--- src/rtl/huff_chk_pkg.sv ---
// Shared types and constants for the Huffman stream checker.
package huff_chk_pkg;

    typedef enum logic [2:0] {
        S_IDLE,
        S_WAIT,
        S_FEED,
        S_DRAIN,
        S_FLUSH,
        S_DONE
    } chk_state_e;

    localparam logic [1:0] STALL_NONE     = 2'd0;
    localparam logic [1:0] STALL_PERIODIC = 2'd1;
    localparam logic [1:0] STALL_LFSR     = 2'd2;

    // Fibonacci LFSR, taps 16,14,13,11 (bits 15,13,12,10)
    localparam logic [15:0] LFSR_SEED = 16'hACE1;
    localparam logic [15:0] LFSR_TAPS = 16'hB400;

endpackage

--- src/rtl/huff_stream_checker_stall_gen.sv ---
// Output backpressure generator: periodic or LFSR-random out_stop, registered.
module stall_gen
    import huff_chk_pkg::*;
#(
    parameter int unsigned STALL_PERIOD = 16,
    parameter int unsigned STALL_LEN    = 4
) (
    input  logic       clk,
    input  logic       rst_n,
    input  logic       en,
    input  logic [1:0] mode,
    output logic       out_stop
);

    localparam int unsigned CNT_W = (STALL_PERIOD > 1) ? $clog2(STALL_PERIOD) : 1;
    localparam logic [CNT_W-1:0] CNT_LAST  = CNT_W'(STALL_PERIOD - 1);
    localparam logic [CNT_W-1:0] HIGH_FROM = CNT_W'(STALL_PERIOD - STALL_LEN);

    logic [CNT_W-1:0] cnt_q;
    logic [15:0]      lfsr_q;
    logic             stop_q;
    logic             stop_d;

    always_comb begin
        stop_d = 1'b0;
        case (mode)
            STALL_NONE:     stop_d = 1'b0;
            STALL_PERIODIC: stop_d = (cnt_q >= HIGH_FROM);
            STALL_LFSR:     stop_d = &lfsr_q[1:0];
            default:        stop_d = 1'b0;
        endcase
        stop_d = stop_d && en;
    end

    always_ff @(posedge clk or negedge rst_n) begin
        if (!rst_n) begin
            cnt_q  <= '0;
            lfsr_q <= LFSR_SEED;
            stop_q <= 1'b0;
        end else begin
            lfsr_q <= {lfsr_q[14:0], ^(lfsr_q & LFSR_TAPS)};
            stop_q <= stop_d;
            if (!en || cnt_q == CNT_LAST) begin
                cnt_q <= '0;
            end else begin
                cnt_q <= cnt_q + 1'b1;
            end
        end
    end

    assign out_stop = stop_q;

endmodule

--- config.mk ---
export PLATFORM = asap7
export DESIGN_NAME = stall_gen
export DESIGN_NICKNAME = d
export VERILOG_FILES = /design/src/rtl/huff_chk_pkg.sv /design/src/rtl/huff_stream_checker_stall_gen.sv
export SDC_FILE = /design/constraint.sdc
export NUM_CORES = 1
export LEC_CHECK = 0
export BUFFER_PORTS_ARGS = -buffer_cell BUFx4_ASAP7_75t_R
export CORE_MARGIN = 0.75
export CORE_UTILIZATION = 56
export CORNER = TC
export CTS_CLUSTER_SIZE = 28
export DETAILED_ROUTE_END_ITERATION = 8
export GPL_ROUTABILITY_DRIVEN = 0
export PLACE_DENSITY = 0.81
export REMOVE_ABC_BUFFERS = 1
export SYNTH_ARGS = -nofsm -noshare
export SYNTH_HDL_FRONTEND = slang
export SYNTH_SLANG_ARGS = --single-unit
--- constraint.sdc ---
# times in ps, capacitances in fF
create_clock -name clk -period 258 [get_ports clk]
set_clock_uncertainty 20 [all_clocks]
set_input_delay 25.8 -clock clk [delete_from_list [all_inputs] [get_ports clk]]
set_output_delay 25.8 -clock clk [all_outputs]
set_load 5 [all_outputs]
==> flow_summary.toml, run 1 <==
[run_status]
run_status = "finished clean"

[sta]
rsz0062_at_grt = "false"
hold_viol_final = 0
worstMarginPinSlew_ps = 100.4
setup_violations = 0
max_freq_mhz = 4716
finalSetupTns_ps = 0
slew_headroom_pct = 68.63
fin_crit_sh_pct = 82.20
finalWorstSetupSlack_ps = 45.93
drv_slew = 0
min_period_ps = 212.1

[floorplanning]
io_pins = 6
dieWidth_microns = 5.844
coreArea_sq_um = 17.50
rows = 15
die_area_sq_um = 34.15
die_y_microns = 5.844
initial_core_util_pct = 60.41

[yosys]
async_reset_ff_share_pct = 100.0
syn_inst = 55
avgSynthCellArea_sq_um = 0.1922
synth_seq_area_share_pct = 75.31
yosys.area.top_type = "DFFASRHQNx1"
synth-main-ff-cell = "DFFASRHQNx1"
synth_commonest_cells = "DFFASRHQNx1 (21), INVx1 (19), XOR2x2 (3)"
synthMostInstantiatedCell = "DFFASRHQNx1"
synth.top_cell.area_share_pct = 75.31
syn_area_sq_um = 10.57
ys_warn_count = 1
synthDistinctLibCells = 12
synth_seq_cells = 21
synth.area.top_cells = "DFFASRHQNx1 (75%), INVx1 (7.9%), XOR2x2 (4.6%)"

[global_route]
grt_max_degree = 22
grt_pass1_vias = 565
grt-ovfl-total = 0
grt_pass1_wl_microns = 247
grt.total_usage_pct = 5.843

[cells_and_area]
nNetsFinal = 98
fillCellCount = 71
syn_to_final_growth_pct = 30.90
drive_gt1_share_pct = 27.17
multi_input_area_sq_um = 1.735
n_antenna_cell = 0
seq_area_sq_um = 7.961

[route]
wirelength_microns = 136
wl_per_cell_microns = 1.115
first_pass_iters = 2
routed-wl-m3_microns = 78
m4_length_microns = 8
ant_nets = 0
drtIter0Drc = 7
vias_per_cell = 4.492
via_count = 548
drc = 0
wl_m2_microns = 46

[clock_network]
clockBufferDepth = 2
cts_setup_buffers = 0
cts_inserted_buffers = 3
clk_latency_ps = 46
cts_tree = "done"
clk_pin_slew_worst_paths_ps = 36
numClockSinks = 21
htreeDepth = 1
cts-root-buf = "BUFx2"

[pwr]
power_switching_share_pct = 28.93
p_leak_nw = 7.771
peakVddDrop_mv = 2.946
net-switching-power_mw = 0.03560
intPower_mw = 0.08745
power_frac_seq_pct = 45.3
power_density_nw_per_um2 = 8894
power.share.clock_pct = 45.8
combPwrFrac_pct = 8.8

[placed_design]
place_hpwl_microns = 96.80
portBuffers = 5
pre_cts_ws_ps = 55.40

[critical_path]
worstPathMaxFanout = 4
required_ps = 268
startpoint_type = "flop"
worstSetupPathType = "flop to flop"
critical_path_arrival_ps = 222
end_kind = "flop"

[min_path]
hold_class = "input pin to asynchronous set/reset pin"

[job]
maxCapViolCount = 0
==> power groups by stage <==
stage                     registers (mW)  logic [mW]  clock network, mW
after floorplan                   0.0576     0.00494                  0
after global placement            0.0576     0.00907                  0
after detailed placement          0.0578     0.00910                  0
after CTS                         0.0558      0.0106             0.0569
after global routing              0.0558      0.0117             0.0594
final                             0.0558      0.0109             0.0564
==> per-layer routing <==
layer	vias to the layer above	GRT usage, %	share of wire [%]
M3	22	12.58	57
M1	205	-	-
M6	0	0	0
M4	4	2.366	5.9
M7	-	0	0
M2	317	12.19	34
M5	0	1.427	1.5
==> cells in the final DEF (no fill, tap or decap) <==
cell type	count
DFFASRHQNx1	21
TIEHIx1	21
INVx1	19
BUFx2	11
BUFx4	5
XOR2x2	3
XNOR2x2	2
AND2x2	2
OR4x1	2
OR3x1	1
OAI21x1	1
AND3x1	1
AOI21x1	1
AND2x4	1
BUFx10	1
==> cell type report <==
cell class                      count  area share (%)
Sequential cell                    21           57.53
Clock buffer                        4           3.056
Tie cell                           21           6.639
Inverter                           19           6.006
Multi-Input combinational cell     14           12.54
Tap cell                           30           6.322
Timing Repair Buffer               13           7.903
==> path summary, 6_finish.rpt <==
path	start	endpoint	slack, ps	cells past startpoint
setup / recovery	cnt_q[0]$_DFF_PN0_	cnt_q[3]$_DFF_PN0_	46	3
hold / removal	rst_n	lfsr_q[8]$_DFF_PN0_	3	3
min in group clk	mode[0]	out_stop$_DFF_PN0_	19	5
setup reg to reg	cnt_q[0]$_DFF_PN0_	cnt_q[3]$_DFF_PN0_	46	3
max in group asynchronous	rst_n	lfsr_q[0]$_DFF_PN1_	158	3
hold reg to reg	lfsr_q[6]$_DFF_PN1_	lfsr_q[7]$_DFF_PN1_	23	1
==> repair_timing <==
action,CTS,global route
hold buffers,8,0
resized for setup,0,0
hold endpoints to repair,26,0
==> through the flow <==
step | instance area (sq um) | cells | util (%) | power (mW) | hold WS (ps)
finish | 13.84 | 122 | 79.08 | 0.1231 | 2.626
global route | 13.84 | 122 | 79.08 | 0.1269 | 4.074
CTS | 13.84 | 122 | 79.08 | 0.1233 | 3.408
detailed placement | 12.83 | 110 | 73.33 | 0.06691 | 17.49
global placement | 12.83 | 110 | 73.33 | 0.06670 | 17.51
floorplan | 11.45 | 75 | - | 0.06254 | -20.87
==> flip-flops by register name, summed over array words and instances, names as in the netlist <==
signal / flops
lfsr_q: 16
cnt_q: 4
out_stop: 1
==> critical path, stage by stage (launching register included) <==
cell and delay, ps:
DFFASRHQNx1 80, OR3x1 41, XOR2x2 37, AND2x4 18
==> cell families (layout without fill, tap and decap cells) <==
kind of cell,Yosys count,count (layout),synth area share (%)
DFF,21,21,75.31
buffers and inverters,19,36,7.862
xor gates and xnor gates,5,5,7.586
other,1,21,0.4138
and+or+nand+nor,7,7,6.621
AOI/OAI and AO/OA,2,2,2.207
(Power assumes the default switching activity.)
==> run 2, diff against run 1 <==
Settings changed: CORE_UTILIZATION 56 to 51, PLACE_DENSITY 0.81 to 0.78.
Clock period 258 ps to 190 ps, I/O delays scaled along.
==> run 2 against run 1 <==
Count of clock-buffer cells in the layout unchanged. Power increased by 24%. Final area rose by 2.0%. Final cell count is 4.9% higher. Critical path depth stayed put. Non-clock buffer count grew 4. Sequential power grew 34%. Critical path type unchanged.
==> flow_summary.toml, run 2 (synthesized netlist as in run 1, its figures left out) <==
[sta]
worstMarginPinSlew_ps = 102.9
hold_viol_final = 0
max_freq_mhz = 5275
whs_ps = 5.684
drv_slew = 0
slew_headroom_pct = 67.83
rsz0062_at_grt = "true"
setup_violations = 0
fin_crit_sh_pct = 99.77
finalSetupTns_ps = 0
min_period_ps = 189.6

[route]
wirelength_microns = 141
drc = 0
ant_nets = 0
via_count = 586
wl_per_cell_microns = 1.102
drtIter0Drc = 11
first_pass_iters = 2
vias_per_cell = 4.578

[cells_and_area]
syn_to_final_growth_pct = 33.52
largest_reg_flops = 16
fillCellCount = 98
drive_gt1_share_pct = 30.21
nNetsFinal = 102
regMostFlops = "lfsr_q"
final_cells = 128
layout_common_cells = "DFFASRHQNx1 (21), TIEHIx1 (21), INVx1 (19)"
n_antenna_cell = 0

[pwr]
combPwrFrac_pct = 12.6
power.share.clock_pct = 38.3
power_density_nw_per_um2 = 10780
power_frac_seq_pct = 49.1
peakVddDrop_mv = 4.332
p_leak_nw = 7.946
power_switching_share_pct = 31.30
intPower_mw = 0.1045
net-switching-power_mw = 0.04761

[critical_path]
path_cells = "OR3x1 -> XOR2x2 -> AND2x4"
end_kind = "flop"
worstSetupPathType = "flop to flop"
slowest_delay_ps = 67
critical_path_arrival_ps = 203
worstPathMaxFanout = 2
required_ps = 204
startpoint_type = "flop"
slowest_stage = "DFFASRHQNx1"

[clock_network]
clockBufferDepth = 2
clk_pin_slew_worst_paths_ps = 33
cts_inserted_buffers = 3
cts_tree = "done"
htreeDepth = 1
cts-root-buf = "BUFx2"
clk_latency_ps = 46
numClockSinks = 21

[floorplanning]
die_area_sq_um = 36.63
initial_core_util_pct = 53.94
die_y_microns = 6.052
coreArea_sq_um = 19.60
rows = 16
dieWidth_microns = 6.052
io_pins = 6

[global_route]
grt-ovfl-total = 0
grt_max_degree = 22
grt_pass1_vias = 597
grt_pass1_wl_microns = 249
grt.total_usage_pct = 5.668

[placed_design]
dp_cells = 115
place_hpwl_microns = 105.8
portBuffers = 5

[min_path]
hold_class = "input pin to flop"

[job]
maxCapViolCount = 0

[run_status]
run_status = "finished clean"
[run 2: what timing repair did]
action / 4_1_cts / 5_1_grt
hold endpoints to repair: 26 / 0
setup buffers: 0 / 0
hold buffers: 9 / 0
gates resized for setup: 0 / 1
setup endpoints to repair: 1 / 2
pin swaps: 2 / 0
gates cloned: 0 / 0
[run 2: power by group through the flow]
stage	sequential [mW]	combinational (mW)	clock [mW]
CTS	0.0747	0.0189	0.0587
floorplan	0.0782	0.00671	0
global route	0.0747	0.0203	0.0619
finish	0.0747	0.0192	0.0582
detailed placement	0.0774	0.0159	0
global placement	0.0774	0.0153	0
[run 2: area by class of cell]
class | count | area [sq um] | share of cell area (%)
tie | 21 | 0.9185 | 6.508
sequential | 21 | 7.961 | 56.41
clock buffer | 4 | 0.2916 | 2.066
timing repair buffer | 17 | 1.443 | 10.23
tap | 32 | 0.9331 | 6.612
multi-input combinational | 14 | 1.735 | 12.29
inverter | 19 | 0.8311 | 5.888
[run 2: critical path: cells and delay by family, from the launching register on]
kind / cells / cell delay, ps
and+or+nand+nor: 2 / 54
DFF: 1 / 67
xor gates and xnor gates: 1 / 36
[run 2: path summary, 6_finish.rpt]
check | start | end | slack, ps | cells past startpoint
min in group asynchronous | rst_n | lfsr_q[8]$_DFF_PN0_ | 12 | 4
worst min-delay path | mode[1] | out_stop$_DFF_PN0_ | 6 | 5
worst max register to register | cnt_q[1]$_DFF_PN0_ | cnt_q[3]$_DFF_PN0_ | 0.4 | 3
worst min register to register | lfsr_q[5]$_DFF_PN1_ | lfsr_q[6]$_DFF_PN1_ | 22 | 1
worst max-delay path | cnt_q[1]$_DFF_PN0_ | cnt_q[3]$_DFF_PN0_ | 0.4 | 3
max in group asynchronous | rst_n | lfsr_q[11]$_DFF_PN1_ | 79 | 4
[run 2: layer usage]
layer | vias up | global-route usage (%) | routed length, microns
M7 | - | 0 | 0
M1 | 213 | - | -
M3 | 43 | 12.07 | 77
M2 | 324 | 12.80 | 48
M5 | 0 | 1.504 | 3
M6 | 0 | 0 | 0
M4 | 6 | 1.448 | 12
[run 2: metrics by stage]
step                power (mW)  instance area (sq um)  worst slack, ps  util, %
floorplan              0.08492                  11.45           -6.337        -
global placement       0.09270                  13.15            6.642    67.11
detailed placement     0.09328                  13.15            3.107    67.11
CTS                     0.1523                  14.10           0.5460    71.95
global route            0.1570                  14.11           -3.565    72.02
finish                  0.1521                  14.11           0.4340    72.02
==> run 3, diff against run 2 <==
==> constraint.sdc (replaced) <==
# times in ps, capacitances in fF
create_clock -name clk -period 190 [get_ports clk]
set_clock_uncertainty 20 [all_clocks]
set_input_delay 28.5 -clock clk [delete_from_list [all_inputs] [get_ports clk]]
set_output_delay 28.5 -clock clk [all_outputs]
set_load 5 [all_outputs]
==> run 3 against run 2 <==
Core utilization is 1.3 points lower. Routed wire length is 0.71% lower. Global-route usage hardly changed. Final cell count is 3.1% lower. Maximum frequency is 0.92% lower. The run now ends with setup timing unresolved. Largest cell class unchanged. Largest power group unchanged. Non-clock buffer count is 4 lower.
==> flow_summary.toml, run 3 (synthesized netlist as in run 1, its figures left out) <==
[pwr]
combPwrFrac_pct = 11.8
intPower_mw = 0.1035
power_switching_share_pct = 31.60
power.share.clock_pct = 38.8
power_frac_seq_pct = 49.4
total_power_mw = 0.1513
net-switching-power_mw = 0.04780
peakVddDrop_mv = 4.323
power_density_nw_per_um2 = 10920
p_leak_nw = 7.807

[sta]
max_freq_mhz = 5226
worstMarginPinSlew_ps = 96.29
drv_slew = 0
fin_crit_sh_pct = 100.7
setup_violations = 1
hold_viol_final = 0
finalWorstSetupSlack_ps = -1.335
min_period_ps = 191.3
slew_headroom_pct = 69.91
rsz0062_at_grt = "true"

[min_path]
min_path_cells = 4
hold_class = "input pin to flop"
hold_end = "out_stop$_DFF_PN0_"
worstHoldStart = "mode[1]"

[critical_path]
r2r-end = "cnt_q[3]$_DFF_PN0_"
critical_path_arrival_ps = 143
critical_path.top_delay_family = "flip-flops"
path_buf_inv = 2
worstPathMaxFanout = 1
startpoint_type = "flop"
path_cells = "INVx1 -> BUFx6f"
required_ps = 142
r2r_setup_slack_ps = 0.4
slowest_delay_ps = 61
worstSetupPathType = "flop to output pin"
end_kind = "output pin"
r2r_start = "cnt_q[0]$_DFF_PN0_"
slowest_stage = "DFFASRHQNx1"
rr_worst_depth = 3

[route]
first_pass_iters = 2
wl_per_cell_microns = 1.129
drc = 0
ant_nets = 0
via_count = 550
wirelength_microns = 140
vias_per_cell = 4.435
drtIter0Drc = 20

[clock_network]
cts-root-buf = "BUFx2"
cts_inserted_buffers = 3
cts_setup_buffers = 0
clockBufferDepth = 2
clk_latency_ps = 46
clk_pin_slew_worst_paths_ps = 34
htreeDepth = 1
cts_tree = "done"
numClockSinks = 21

[placed_design]
dp_cells = 115
portBuffers = 5
place_hpwl_microns = 105.8
pre_cts_ws_ps = 3.107
placed_area_sq_um = 13.15

[run_status]
run_status = "finished, violations left"
violations = "setup timing"

[cells_and_area]
finalInstanceArea_sq_um = 13.85
fillCellCount = 95
syn_to_final_growth_pct = 31.04
final_util_pct = 70.68
regMostFlops = "lfsr_q"
drive_gt1_share_pct = 27.17
nNetsFinal = 98
layout_common_cells = "DFFASRHQNx1 (21), TIEHIx1 (21), INVx1 (19)"
n_antenna_cell = 0
largest_reg_flops = 16
final_cells = 124

[global_route]
grt_pass1_wl_microns = 249
grt.total_usage_pct = 5.669
grt_pass1_vias = 583
grt-ovfl-total = 0
grt_max_degree = 22

[floorplanning]
die_y_microns = 6.052
rows = 16
dieWidth_microns = 6.052
initial_core_util_pct = 53.94
coreArea_sq_um = 19.60
die_area_sq_um = 36.63
io_pins = 6

[job]
maxCapViolCount = 0
## run 3: cell type report
type	count	area [sq um]	share of cell area, %
tie	21	0.9185	6.632
sequential	21	7.961	57.47
tap	32	0.9331	6.737
multi-input combinational	14	1.735	12.53
clock buffer	4	0.2916	2.105
timing repair buffer	13	1.181	8.526
inverter	19	0.8311	6.000
## run 3: through the flow
stage               TNS [ps]  hold WS, ps
CTS                  -0.8285        2.169
global placement           0        20.26
floorplan             -6.337       -18.17
finish                -1.335        2.945
detailed placement         0        20.18
global route          -12.32        2.201
## run 3: repair_timing
item,in CTS,in global routing
setup endpoints to repair,2,2
cloned,0,0
gates resized for setup,2,0
endpoints found under the hold margin,26,0
hold buffers,5,0
pin swaps,2,0
## run 3: how the worst max path moves through the flow
stage	from	to	slack [ps]	cells after the start
5_1_grt	out_stop$_DFF_PN0_	out_stop	-9	2
3_3_place_gp	cnt_q[1]$_DFF_PN0_	cnt_q[3]$_DFF_PN0_	7	3
4_1_cts	out_stop$_DFF_PN0_	out_stop	-0.8	2
6_report	out_stop$_DFF_PN0_	out_stop	-1	2
2_1_floorplan	cnt_q[0]$_DFF_PN0_	cnt_q[3]$_DFF_PN0_	-6	3
3_5_place_dp	cnt_q[1]$_DFF_PN0_	cnt_q[3]$_DFF_PN0_	3	3
## run 3: power by group through the flow
stage	logic [mW]	registers, mW	clock network (mW)
6_report	0.0178	0.0747	0.0588
3_3_place_gp	0.0153	0.0774	0
4_1_cts	0.0176	0.0747	0.0587
5_1_grt	0.0189	0.0747	0.0619
3_5_place_dp	0.0159	0.0774	0
2_1_floorplan	0.00671	0.0782	0
## run 3: routing by layer
layer	wire length [microns]	track usage, %	part of all wire (%)	vias to the layer above
M7	0	0	0	-
M6	0	0	0	0
M5	3	1.504	2.1	0
M4	14	1.448	10	6
M3	78	12.35	56	38
M2	45	12.47	32	301
M1	-	-	-	205
## run 3: worst reg2reg max path: stages (launching register included)
cell	delay [ps]
DFFASRHQNx1	66
OR3x1	37
XOR2x2	36
AND2x4	18
